`config.mk`:
```
export PLATFORM = ihp-sg13g2
export DESIGN_NAME = instr_fetch_seq
export DESIGN_NICKNAME = d
export VERILOG_FILES = /design/src/rtl/fetch_pkg.sv /design/src/rtl/instr_fetch_seq_wait_timer.sv /design/src/rtl/instr_fetch_seq.sv
export SDC_FILE = /design/constraint.sdc
export NUM_CORES = 1
export LEC_CHECK = 0
export BUFFER_PORTS_ARGS = -buffer_cell sg13g2_buf_2
export CAP_MARGIN = 15
export CORE_MARGIN = 25
export CORE_UTILIZATION = 31
export DETAILED_ROUTE_END_ITERATION = 6
export PLACE_DENSITY = 0.64
export SLEW_MARGIN = 10
export SYNTH_ARGS = -nofsm -noshare
export SYNTH_HDL_FRONTEND = slang
export SYNTH_SLANG_ARGS = --single-unit
```
`constraint.sdc`:
```
create_clock -name clk -period 1.1 [get_ports clk]
set_input_delay 0.165 -clock clk [delete_from_list [all_inputs] [get_ports clk]]
set_output_delay 0.165 -clock clk [all_outputs]
set_load 0.03 [all_outputs]
```
`src/rtl/fetch_pkg.sv`:
```
// Shared types and constants for the instruction fetch sequencer.
// The sequencer emits one inc_pc pulse per completed fetch and the PC register adds PC_STEP on it.
package fetch_pkg;

    localparam int DATA_W_DEF = 32;
    localparam int ADDR_W_DEF = 32;
    localparam int PC_STEP    = 4;

    typedef enum logic [2:0] {
        S_IDLE  = 3'd0,
        S_ADDR  = 3'd1,
        S_READ  = 3'd2,
        S_HOLD  = 3'd3,
        S_FAULT = 3'd4
    } state_t;

    // A limit of 0 disables the timeout, but the counter still needs one bit.
    function automatic int cnt_width(input int wait_max);
        return (wait_max < 1) ? 1 : $clog2(wait_max + 1);
    endfunction

endpackage

```
`src/rtl/instr_fetch_seq_wait_timer.sv`:
```
// Saturating wait counter for the READ phase; expired flags the last allowed cycle without an ack.
// limit == 0 means the timeout is disabled and expired never asserts.
module wait_timer #(
    parameter int CNT_W = 4
) (
    input  logic             clk,
    input  logic             clr,
    input  logic             restart,
    input  logic             run,
    input  logic [CNT_W-1:0] limit,
    output logic             expired
);

    logic [CNT_W-1:0] count;
    logic             at_limit;

    assign at_limit = (limit != '0) && (count == limit - 1'b1);
    assign expired  = run && at_limit;

    always_ff @(posedge clk) begin
        if (clr || restart) begin
            count <= '0;
        end else if (run && !at_limit) begin
            count <= count + 1'b1;
        end
    end

endmodule

```
`src/rtl/instr_fetch_seq.sv`:
```
// Fetch sequencer: reads the word at pc, latches it into ir and pulses inc_pc once per successful fetch.
// A memory that never acks within WAIT_MAX READ cycles parks the sequencer in FAULT until clr.
module instr_fetch_seq
    import fetch_pkg::*;
#(
    parameter int DATA_W   = DATA_W_DEF,
    parameter int ADDR_W   = ADDR_W_DEF,
    parameter int WAIT_MAX = 15
) (
    input  logic              clk,
    input  logic              clr,
    input  logic              start,
    input  logic [ADDR_W-1:0] pc,
    output logic [ADDR_W-1:0] mem_addr,
    output logic              mem_rd,
    input  logic              mem_ack,
    input  logic [DATA_W-1:0] mem_rdata,
    output logic              inc_pc,
    output logic [DATA_W-1:0] ir,
    output logic              ir_valid,
    input  logic              ir_taken,
    output logic              busy,
    output logic              fetch_fault,
    output state_t            state
);

    localparam int CNT_W = cnt_width(WAIT_MAX);

    logic timer_restart;
    logic timer_run;
    logic timer_expired;

    // Handshakes: mem_rd stays high until the cycle mem_ack is seen in READ (data captured that edge);
    // ir_valid stays high until the cycle ir_taken is seen in HOLD. Neither side is queued elsewhere.
    assign timer_restart = (state == S_ADDR);
    assign timer_run     = (state == S_READ) && !mem_ack;
    assign busy          = (state != S_IDLE);

    wait_timer #(
        .CNT_W(CNT_W)
    ) u_wait_timer (
        .clk     (clk),
        .clr     (clr),
        .restart (timer_restart),
        .run     (timer_run),
        .limit   (CNT_W'(WAIT_MAX)),
        .expired (timer_expired)
    );

    always_ff @(posedge clk) begin
        if (clr) begin
            state       <= S_IDLE;
            mem_addr    <= '0;
            mem_rd      <= 1'b0;
            inc_pc      <= 1'b0;
            ir          <= '0;
            ir_valid    <= 1'b0;
            fetch_fault <= 1'b0;
        end else begin
            case (state)
                S_IDLE: begin
                    inc_pc <= 1'b0;
                    if (start) begin
                        state <= S_ADDR;
                    end
                end
                S_ADDR: begin
                    mem_addr <= pc;
                    mem_rd   <= 1'b1;
                    state    <= S_READ;
                end
                S_READ: begin
                    // An ack on the limit cycle wins: timer_expired is gated off by mem_ack.
                    if (mem_ack) begin
                        ir       <= mem_rdata;
                        mem_rd   <= 1'b0;
                        ir_valid <= 1'b1;
                        inc_pc   <= 1'b1;
                        state    <= S_HOLD;
                    end else if (timer_expired) begin
                        mem_rd      <= 1'b0;
                        fetch_fault <= 1'b1;
                        state       <= S_FAULT;
                    end
                end
                S_HOLD: begin
                    inc_pc <= 1'b0;
                    if (ir_taken) begin
                        ir_valid <= 1'b0;
                        state    <= start ? S_ADDR : S_IDLE;
                    end
                end
                S_FAULT: begin
                    mem_rd <= 1'b0;
                    inc_pc <= 1'b0;
                end
                default: begin
                    state <= S_IDLE;
                end
            endcase
        end
    end

endmodule

```
## Yosys cells after proc, flatten, opt, wreduce, memory -nomap -nowiden

Cells that the tools add are included.

- Bitwise logic cells: 2
- Add/sub/neg operators: 1
- Multiplexer cells: 13
- Reduce and logical (&&, ||, !) cells: 18
- Equal/unequal tests: 9

Operator list:

| kind | count |
|---|---|
| 3-bit case mux with 5 select lines | 1 |
| 3-bit two-way mux | 4 |
| 3-bit by 2-bit equality test with 1-bit output (second input constant) | 2 |
| 2-bit inequality test (second input constant) | 3 |
| 2-bit AND reduction | 3 |
| 3-bit AND reduction | 2 |
| 3-bit nonzero test | 2 |
| 1-bit two-way mux | 5 |
| 4-bit by 1-bit adder with 4-bit output (second input constant) | 1 |
| 4-bit equality test (second input constant) | 1 |
| 1-bit case mux with 2 select lines | 2 |
| 4-bit AND reduction | 1 |
| 2-bit nonzero test | 2 |
| 3-bit by 1-bit equality test with 1-bit output (second input constant) | 1 |
| 3-bit equality test (second input constant) | 1 |
| 1-bit logical AND | 3 |
| 3-bit logical NOT | 1 |
| 3-bit inequality test (second input constant) | 1 |
| 1-bit case mux with 3 select lines | 1 |
| 3-bit OR reduction | 1 |
| 1-bit logical NOT | 2 |
| 1-bit NOT | 2 |
| 1-bit logical OR | 1 |

- Word-level logic and storage cells: 51
- Output and inout bits: 72
- Register bits: 75

## Longest topological paths before layout

Gate-level depths: netlist of the first run.

- Word-level depth: 6
- Gate-level depth with buffers: 7
- Depth with buffers taken out: 4

## By module

From an unflattened synthesis of the first run, not the netlist that was laid out.

- Cell total of the unflattened synthesis: 391
- Area total of the unflattened synthesis: 6711.4 um^2

By module, submodules not included:

| module | seq. area each (um^2) | times used | cells each | area an instance (um^2) |
|---|---|---|---|---|
| instr_fetch_seq | 3478.2 | 1 | 349 | 6121.7 |
| wait_timer | 196.0 | 1 | 42 | 589.7 |

## Worst setup path after synthesis of the first run

OpenSTA, ideal clock, no wires.

- Kind: reg2reg
- From: register state[0]
- To: register mem_addr[19]
- Cell stages (with the launch flop): 8
- Arrival: 924 ps
- Path slack: 47 ps
- Path through: dfrbpq_1 -> buf_8 -> nor2b_2 -> nor2b_1 -> buf_8 -> buf_16 -> nand2_1 -> a21oi_1

- Longest elaborated chain between the ends: 1

RTL lines:

| what | RTL line | source |
|---|---|---|
| from (decl) | instr_fetch_seq.sv:24 | `output state_t state` |
| from (signal assigned) | instr_fetch_seq.sv:90 | `state <= start ? S_ADDR : S_IDLE;` |
| 3-bit by 1-bit equality test with 1-bit output | instr_fetch_seq.sv:60 | `case (state)` |
| to (signal assigned) | instr_fetch_seq.sv:68 | `mem_addr <= pc;` |
| to (decl) | instr_fetch_seq.sv:14 | `output logic [ADDR_W-1:0] mem_addr,` |

No other way between the ends.
A chain may end at the register's enable or synchronous reset.

## Worst setup path in the final report of the first run

- From: register state[2]
- To: output port busy

- Longest elaborated chain between the ends: 1

RTL lines:

| what | RTL line | source |
|---|---|---|
| 3-bit nonzero test | instr_fetch_seq.sv:37 | `assign busy = (state != S_IDLE);` |
| to (decl) | instr_fetch_seq.sv:22 | `output logic busy,` |

No other way between the ends.

==> flow_summary.toml, run 1 <==
[power_and_ir_drop]
power.internal_mw = 7.38
seqPwrFrac_pct = 45.7
power_per_cell_area_nw_per_um2 = 1080
p_switching_mw = 2.42
p_total_mw = 9.80
p_sw_share_pct = 24.7
clkPwrFrac_pct = 31.5
ir_drop_mv = 19.3
combPwrFrac_pct = 22.8
leakage_nw = 786

[grt]
grt_pass1_wl_um = 23200
overflow = 0
grt.total_usage_pct = 5.44
antenna_found_initial = 0
grt_pass1_vias = 3273
grt_max_degree = 17

[die]
die-area_um2 = 38200
die_w_um = 195
num_rows = 38
initial_core_util_pct = 31.5
n_tap_cell = 0
fp.dieH_um = 195
core_um2 = 20800
io-pin-count = 141

[sta]
final.setup.tns_ns = 0
worstMarginPinSlew_ns = 0.245
drv_slew = 0
finalHoldViolCount = 0
max_freq_mhz = 983
drv_fanout = 1
period_share_pct = 92.5
setup_viol = 0
clock_skew_ns = 0.00242
post-route-min-period_ns = 1.02
relSlewSlack_pct = 90.2
rsz0062_at_grt = "false"

[cts]
clk_pin_slew_worst_paths_ns = 0.03
numCtsBuffers = 17
cts_tree = "built"
htreeDepth = 4
clock_path_buffers = 2
root_buffer = "buf_8"
postCtsSetupRepairBufs = 0
cts.sinks = 75
hold_buffers = 0
clk_latency_ns = 0.29

[detailed_routing]
antenna_left = 0
wl_metal3_um = 6490
routed_wire_length_per_instance_um = 25.3
drtIter0Drc = 143
drt-total-wl_um = 15400
dr.pass1.iters = 4
vias = 3003
maxUsedRoutingLayer = "Metal4"
vias_per_cell = 4.95
metal2_length_um = 8830
route.metal4.wl_um = 65
drc = 0

[synth]
synthesis.area_um2 = 6560
ys.flop_type = "dfrbpq_1"
seq_area_frac_synth_pct = 56.0
synthTopCellsByArea = "dfrbpq_1, nand2_1, a21oi_2, a21oi_1, nand2_2"
ys_types = 27
ys_seq_elements = 75
yosysTopAreaCell = "dfrbpq_1"
yosysMostFrequentCell = "nand2_1"
yosys_warnings = 1
postSynthAreaPerCell_um2 = 18.3
syn_inst = 359
netlist.area_leader.share_pct = 56.0
synth_common_cells = "nand2_1, dfrbpq_1, a21oi_1"

[place]
place.gp.congestion = 0.532
placed_area_um2 = 8330
dp_hpwl_um = 12900
port_buffers = 140
dp.cells = 586

[finish]
drive_above_1_share_pct = 39.9
multi_input_comb_area_um2 = 2360
nFillCells = 1285
syn2layout_area_growth_pct = 38.9
antenna_cells = 0
stdcell_count = 607
fin_nets = 673
regArea_um2 = 3680
design_area_um2 = 9110

[setup_path]
critical-path-slowest-cell = "dfrbpq_1"
worstPathRequired_ns = 0.94
worst-setup-path-type = "register to output port"
cp_max_fo = 8
arrival_ns = 0.85
path_cells = "nor2_2 -> nand2b_1 -> buf_2"
crit_path_end_kind = "output port"
start_kind = "register"
worstRegToRegCells = 6
max_stage_delay_ns = 0.20

[status]
status = "finished, violations left"
violations = "fanout limit"

[hold_path]
hp-class = "primary input to register"
whs_path_depth = 3

[run]
drv_cap = 0
==> registers in the layout, summed over array words and instances, names as in the netlist <==
register / flops
ir: 32
mem_rd: 1
state: 3
fetch_fault: 1
inc_pc: 1
mem_addr: 32
u_wait_timer.count: 4
ir_valid: 1
==> routing by layer <==
layer   up-vias  global-route usage (%)
Metal4        0                       0
Metal5        -                       0
Metal3       13                    8.49
Metal1     1656                       -
Metal2     1334                    13.9
==> power by group through the flow <==
stage / Combinational [mW] / Clock (mW) / Sequential, mW
2_1_floorplan: 1.25 / 0 / 4.88
3_3_place_gp: 2.24 / 0 / 4.49
3_5_place_dp: 2.26 / 0 / 4.51
4_1_cts: 2.26 / 3.16 / 4.47
5_1_grt: 2.44 / 3.29 / 4.51
6_report: 2.23 / 3.09 / 4.47
==> logic make-up (layout without fill, tap and decap cells) <==
family / count (synthesis) / after routing / synth area share [%]
other cells: 1 / 75 / 0.111
simple gates: 170 / 170 / 21.5
flops: 75 / 75 / 56.0
xor+xnor: 3 / 3 / 0.664
compound gates: 80 / 80 / 13.7
buf+inv: 30 / 204 / 7.97
==> path summary, 6_finish.rpt <==
path	startpoint	endpoint	slack (ns)
worst max register to register	state[2]$_SDFFE_PP0P_	ir[3]$_SDFFE_PP0P_	0.09
worst min register to register	fetch_fault$_SDFFE_PP0P_	fetch_fault$_SDFFE_PP0P_	0.29
worst max-delay path	state[2]$_SDFFE_PP0P_	busy	0.08
worst min-delay path	mem_rdata[26]	ir[26]$_SDFFE_PP0P_	0.04
==> cells in the final DEF, fill, tap and decap left out, types with 2 or more instances in the layout <==
cell and n:
a221oi_1 3, nor2b_1 3, nand2_2 29, buf_16 16, nor2_1 10, inv_1 9
buf_4 3, a21oi_2 29, tiehi 75, nor2b_2 2, nand2b_1 6, nand3_1 5
o21ai_1 4, and2_1 3, xor2_1 3, a21oi_1 43, buf_2 149, nand4_1 2
buf_1 17, dfrbpq_1 74, nand2_1 104, and3_1 2, buf_8 10
==> critical path: cells and delay by family, from the launching register on <==
kind                   cells  cell delay (ns)
and+or+nand+nor            2             0.23
DFF                        1             0.20
buffers and inverters      1             0.13
==> what timing repair did <==
action / 4_1_cts / 5_1_grt
pin swaps: 0 / 1
gates resized for setup: 0 / 4
endpoints found under the setup margin: 1 / 21
==> metrics by stage <==
stage	setup WS (ns)	utilization, %	hold WS, ns
6_report	0.0829	43.7	0.0406
5_1_grt	0.00808	43.7	0.0111
4_1_cts	0.0308	43.7	0.0183
3_5_place_dp	0.0332	40.0	0.286
3_3_place_gp	0.0879	40.0	0.278
2_1_floorplan	0.0475	-	0.264
==> final cells by class <==
cell class	instances	area share [%]
Inverter	4	0.239
Sequential cell	75	40.4
Tie cell	75	5.98
Clock inverter	5	0.299
Multi-Input combinational cell	253	25.9
Timing Repair Buffer	178	19.0
Clock buffer	17	8.23
Note: power is estimated with default switching activity, not from simulation.
==> run 2: changes to the inputs <==
--- a/config.mk
+++ b/config.mk
@@ -8,10 +8,9 @@
 export BUFFER_PORTS_ARGS = -buffer_cell sg13g2_buf_2
 export CAP_MARGIN = 15
 export CORE_MARGIN = 25
-export CORE_UTILIZATION = 31
+export CORE_UTILIZATION = 45
 export DETAILED_ROUTE_END_ITERATION = 6
-export PLACE_DENSITY = 0.64
-export SLEW_MARGIN = 10
+export PLACE_DENSITY = 0.84
 export SYNTH_ARGS = -nofsm -noshare
 export SYNTH_HDL_FRONTEND = slang
 export SYNTH_SLANG_ARGS = --single-unit
==> run 2 against run 1 <==
The run still ends with fanout limit unresolved. Combinational power increased by 4%. Die area shrank 24%. Non-clock buffer count increased by 66. Cell count rose by 11%. Register-to-register slack lost 0.02 ns. Clock skew up 0.0025 ns. Clock power decreased by 40%. Largest power group unchanged.
==> flow_summary.toml, run 2 (synthesis gave the netlist of run 1 again) <==
[power_and_ir_drop]
combPwrFrac_pct = 26.8
p_sw_share_pct = 26.7
clkPwrFrac_pct = 21.3
power.internal_mw = 6.33
seqPwrFrac_pct = 51.9
p_switching_mw = 2.30
ir_drop_mv = 58.2
leakage_nw = 351
power_per_cell_area_nw_per_um2 = 895
p_total_mw = 8.64

[die]
num_rows = 31
fp.dieH_um = 171
core_um2 = 14100
io-pin-count = 141
die_w_um = 171
die-area_um2 = 29100
n_tap_cell = 0
initial_core_util_pct = 46.6

[finish]
design_area_um2 = 9650
final_common_cell = "buf_2"
reg.largest.list = "ir x32, mem_addr x32, u_wait_timer.count x4"
nFillCells = 654
drive_above_1_share_pct = 34.8
fin_nets = 739
regArea_um2 = 3680
multi_input_comb_area_um2 = 2360
antenna_cells = 0
syn2layout_area_growth_pct = 47.2
stdcell_count = 673
postLayoutCoreUtil_pct = 68.7
final_cell_mix = "buf_2, nand2_1, tiehi, dfrbpq_1, dlygate4sd3_1"

[detailed_routing]
antenna_left = 0
drtIter0Drc = 177
dr.pass1.iters = 4
drt-total-wl_um = 17000
routed_wire_length_per_instance_um = 25.3
vias = 3484
drc = 0
vias_per_cell = 5.18

[sta]
clock_skew_ns = 0.00487
setup_viol = 0
drv_slew = 0
finalHoldWorstSlack_ns = 0.0136
relSlewSlack_pct = 90.3
drv_fanout = 1
timing.final.ws_setup_ns = 0.0732
finalHoldViolCount = 0
final.setup.tns_ns = 0
period_share_pct = 93.3
rsz0062_at_grt = "false"
post-route-min-period_ns = 1.03
max_freq_mhz = 974
worstMarginPinSlew_ns = 0.243

[place]
dp_hpwl_um = 12900
place.gp.congestion = 0.568
placed_area_um2 = 8260
port_buffers = 140
dp.cells = 591
place_ws_ns = 0.0311

[cts]
clock_path_buffers = 2
root_buffer = "buf_4"
cts.sinks = 75
clk_latency_ns = 0.33
numCtsBuffers = 17
cts_tree = "built"
clk_pin_slew_worst_paths_ns = 0.03
htreeDepth = 4

[grt]
grt_pass1_vias = 3524
grt_max_degree = 17
grt.total_usage_pct = 7.86
overflow = 0
antenna_found_initial = 0
grt_pass1_wl_um = 25200

[status]
status = "finished, violations left"
violations = "fanout limit"

[run]
drv_cap = 0

[setup_path]
cp_max_fo = 7
worst-setup-path-type = "register to register"
arrival_ns = 1.23
crit_path_end_kind = "register"
r2r_start = "state[2]$_SDFFE_PP0P_"
startpoint = "state[2]$_SDFFE_PP0P_"
start_kind = "register"
worstPathRequired_ns = 1.30

[hold_path]
min-delay-start = "pc[14]"
hp-class = "primary input to register"
## run 2: final timing paths
path	to	slack, ns	depth (start not counted)
setup / recovery	ir[6]$_SDFFE_PP0P_	0.07	6
hold / removal	mem_addr[14]$_SDFFE_PP0P_	0.01	3
setup reg to reg	ir[6]$_SDFFE_PP0P_	0.07	6
hold reg to reg	fetch_fault$_SDFFE_PP0P_	0.29	2
## run 2: power by group through the flow
stage	Sequential, mW	Clock [mW]	Combinational [mW]
after floorplan	4.88	0	1.25
after global placement	4.49	0	2.10
after detailed placement	4.51	0	2.15
after CTS	4.47	1.87	2.27
after global routing	4.51	1.99	2.52
final	4.48	1.84	2.31
## run 2: repair_timing
action,CTS,global route
setup buffers,0,2
gates resized for setup,0,3
hold buffers,52,7
endpoints found under the hold margin,52,7
setup endpoints to repair,1,29
pin swaps,0,1
## run 2: final cells by class
cell class	count	share of cell area [%]
Clock buffer	17	4.06
Clock inverter	5	0.282
Inverter	4	0.226
Multi-Input combinational cell	253	24.4
Sequential cell	75	38.1
Tie cell	75	5.64
Timing Repair Buffer	244	27.3
## run 2: layer usage
| metal | vias to the layer above | wire length (µm) | track usage [%] |
|---|---|---|---|
| Metal1 | 1779 | - | - |
| Metal2 | 1593 | 9960 | 21.4 |
| Metal3 | 112 | 6530 | 11.2 |
| Metal4 | 0 | 542 | 0.0779 |
| Metal5 | - | 0 | 0 |
## run 2: worst max-delay path, stage by stage, from the launching register on
cell	delay, ns
dfrbpq_1	0.20
nor2_2	0.12
and3_1	0.17
buf_2	0.12
buf_4	0.14
nand2_2	0.07
a21oi_2	0.06
==> run 3: changes to the inputs <==
--- a/config.mk
+++ b/config.mk
@@ -9,6 +9,7 @@
 export CAP_MARGIN = 15
 export CORE_MARGIN = 25
 export CORE_UTILIZATION = 45
+export CTS_BUF_LIST = sg13g2_buf_16
 export DETAILED_ROUTE_END_ITERATION = 6
 export PLACE_DENSITY = 0.84
 export SYNTH_ARGS = -nofsm -noshare
==> run 3 against run 2 <==
The run still ends with fanout limit unresolved. Core utilization decreased by 4.2 points. Maximum frequency grew 1.1%. Power increased by 13%. Register-to-register slack barely moved. Design area is 6.1% lower. Sequential share of layout area increased by 2.4 points. Clock-buffer cell count stayed put. Worst hold slack improved by 0.11 ns. Highest routed layer unchanged. Critical path type unchanged. Largest cell class unchanged.
==> flow_summary.toml, run 3 (synthesis gave the netlist of run 1 again) <==
[sta]
finalHoldViolCount = 0
period_share_pct = 92.3
relSlewSlack_pct = 90.3
final.setup.tns_ns = 0
post-route-min-period_ns = 1.02
worstMarginPinSlew_ns = 0.243
drv_fanout = 1
setup_viol = 0
max_freq_mhz = 984
rsz0062_at_grt = "false"
drv_slew = 0
clock_skew_ns = 0.00558

[finish]
fin_nets = 679
antenna_cells = 0
syn2layout_area_growth_pct = 38.3
reg.largest.list = "ir x32, mem_addr x32, u_wait_timer.count x4"
drive_above_1_share_pct = 38.2
final_common_cell = "buf_2"
postLayoutCoreUtil_pct = 64.5
regArea_um2 = 3670
nFillCells = 701
multi_input_comb_area_um2 = 2360
final_cell_mix = "buf_2, nand2_1, dfrbpq_1, tiehi, a21oi_1"

[die]
fp.dieH_um = 171
io-pin-count = 141
num_rows = 31
initial_core_util_pct = 46.6
die_w_um = 171
core_um2 = 14100
die-area_um2 = 29100
n_tap_cell = 0

[detailed_routing]
vias_per_cell = 5.09
drtIter0Drc = 129
antenna_left = 0
routed_wire_length_per_instance_um = 25.1
drc = 0
vias = 3121
drt-total-wl_um = 15400
dr.pass1.iters = 4

[status]
violations = "fanout limit"
status = "finished, violations left"

[power_and_ir_drop]
combPwrFrac_pct = 22.1
ir_drop_mv = 73.3
p_sw_share_pct = 24.7
p_switching_mw = 2.42
clkPwrFrac_pct = 32.1
power.internal_mw = 7.37
leakage_nw = 377
power_per_cell_area_nw_per_um2 = 1080
seqPwrFrac_pct = 45.8

[setup_path]
max_stage_delay_ns = 0.23
path_cells = "buf_1 -> nor2b_1 -> a21oi_1 -> or2_2 -> a21oi_1"
rrSetupSlack_ns = 0.08
crit_path_frequent_cell = "a21oi_1"
start_kind = "register"
arrival_ns = 1.10
worst-setup-path-type = "register to register"
crit_buf_inv = 1
cp_top_family = "simple AND/OR/NAND/NOR gates"
crit_path_end_kind = "register"
worstRegToRegCells = 5
path_depth = 5
cp_max_fo = 7
critical-path-slowest-cell = "dfrbpq_1"
worstPathRequired_ns = 1.18

[run]
drv_cap = 0

[grt]
antenna_found_initial = 0
overflow = 0
grt_pass1_vias = 3254
grt.total_usage_pct = 7.24
grt_pass1_wl_um = 22800
grt_max_degree = 17

[cts]
hold_buffers = 0
root_buffer = "buf_16"
numCtsBuffers = 17
clk_latency_ns = 0.21
cts_tree = "built"
post_cts_resized = 0
clock_path_buffers = 2
htreeDepth = 4
cts.sinks = 75
postCtsSetupRepairBufs = 0
clk_pin_slew_worst_paths_ns = 0.02

[place]
dp_hpwl_um = 12900
place.gp.congestion = 0.568
port_buffers = 140

[hold_path]
hp-class = "primary input to register"
whs_path_depth = 3
## run 3: area by class of cell
class / count / area share (%)
Multi-Input combinational cell: 253 / 26.0
Clock buffer: 17 / 8.50
Inverter: 4 / 0.240
Sequential cell: 75 / 40.5
Tie cell: 75 / 6.00
Timing Repair Buffer: 184 / 18.5
Clock inverter: 5 / 0.300
## run 3: metal layers
metal   vias up  track usage (%)  wire, µm
Metal5        -                0         0
Metal2     1401             19.3      8880
Metal4        0                0       256
Metal1     1659                -         -
Metal3       61             10.6      6240
## run 3: tightest hold or removal path: stages
cell     delay [ns]
buf_2          0.06
nand2_2        0.03
a21oi_2        0.04
## run 3: path summary, 6_finish.rpt
path | startpoint | endpoint
worst max-delay path | state[1]$_SDFFE_PP0P_ | ir_valid$_SDFFE_PP0P_
worst min-delay path | mem_rdata[18] | ir[18]$_SDFFE_PP0P_
worst max register to register | state[1]$_SDFFE_PP0P_ | ir_valid$_SDFFE_PP0P_
worst min register to register | fetch_fault$_SDFFE_PP0P_ | fetch_fault$_SDFFE_PP0P_
## run 3: power by group through the flow
| stage | logic [mW] | clock network (mW) | registers (mW) |
|---|---|---|---|
| 2_1_floorplan | 1.25 | 0 | 4.88 |
| 3_3_place_gp | 2.10 | 0 | 4.49 |
| 3_5_place_dp | 2.15 | 0 | 4.51 |
| 4_1_cts | 2.16 | 3.19 | 4.48 |
| 5_1_grt | 2.37 | 3.30 | 4.52 |
| 6_report | 2.17 | 3.14 | 4.48 |
## run 3: through the flow
stage / area, µm² / hold slack [ns] / power (mW) / setup slack [ns] / std cells
CTS: 9050 / 0.0987 / 9.83 / 0.00410 / 613
floorplan: 7100 / 0.264 / 6.13 / 0.0475 / 433
global placement: 8260 / 0.278 / 6.59 / 0.0866 / 591
finish: 9070 / 0.119 / 9.78 / 0.0842 / 613
global route: 9070 / 0.0915 / 10.2 / 0.00409 / 613
detailed placement: 8260 / 0.281 / 6.66 / 0.0311 / 591
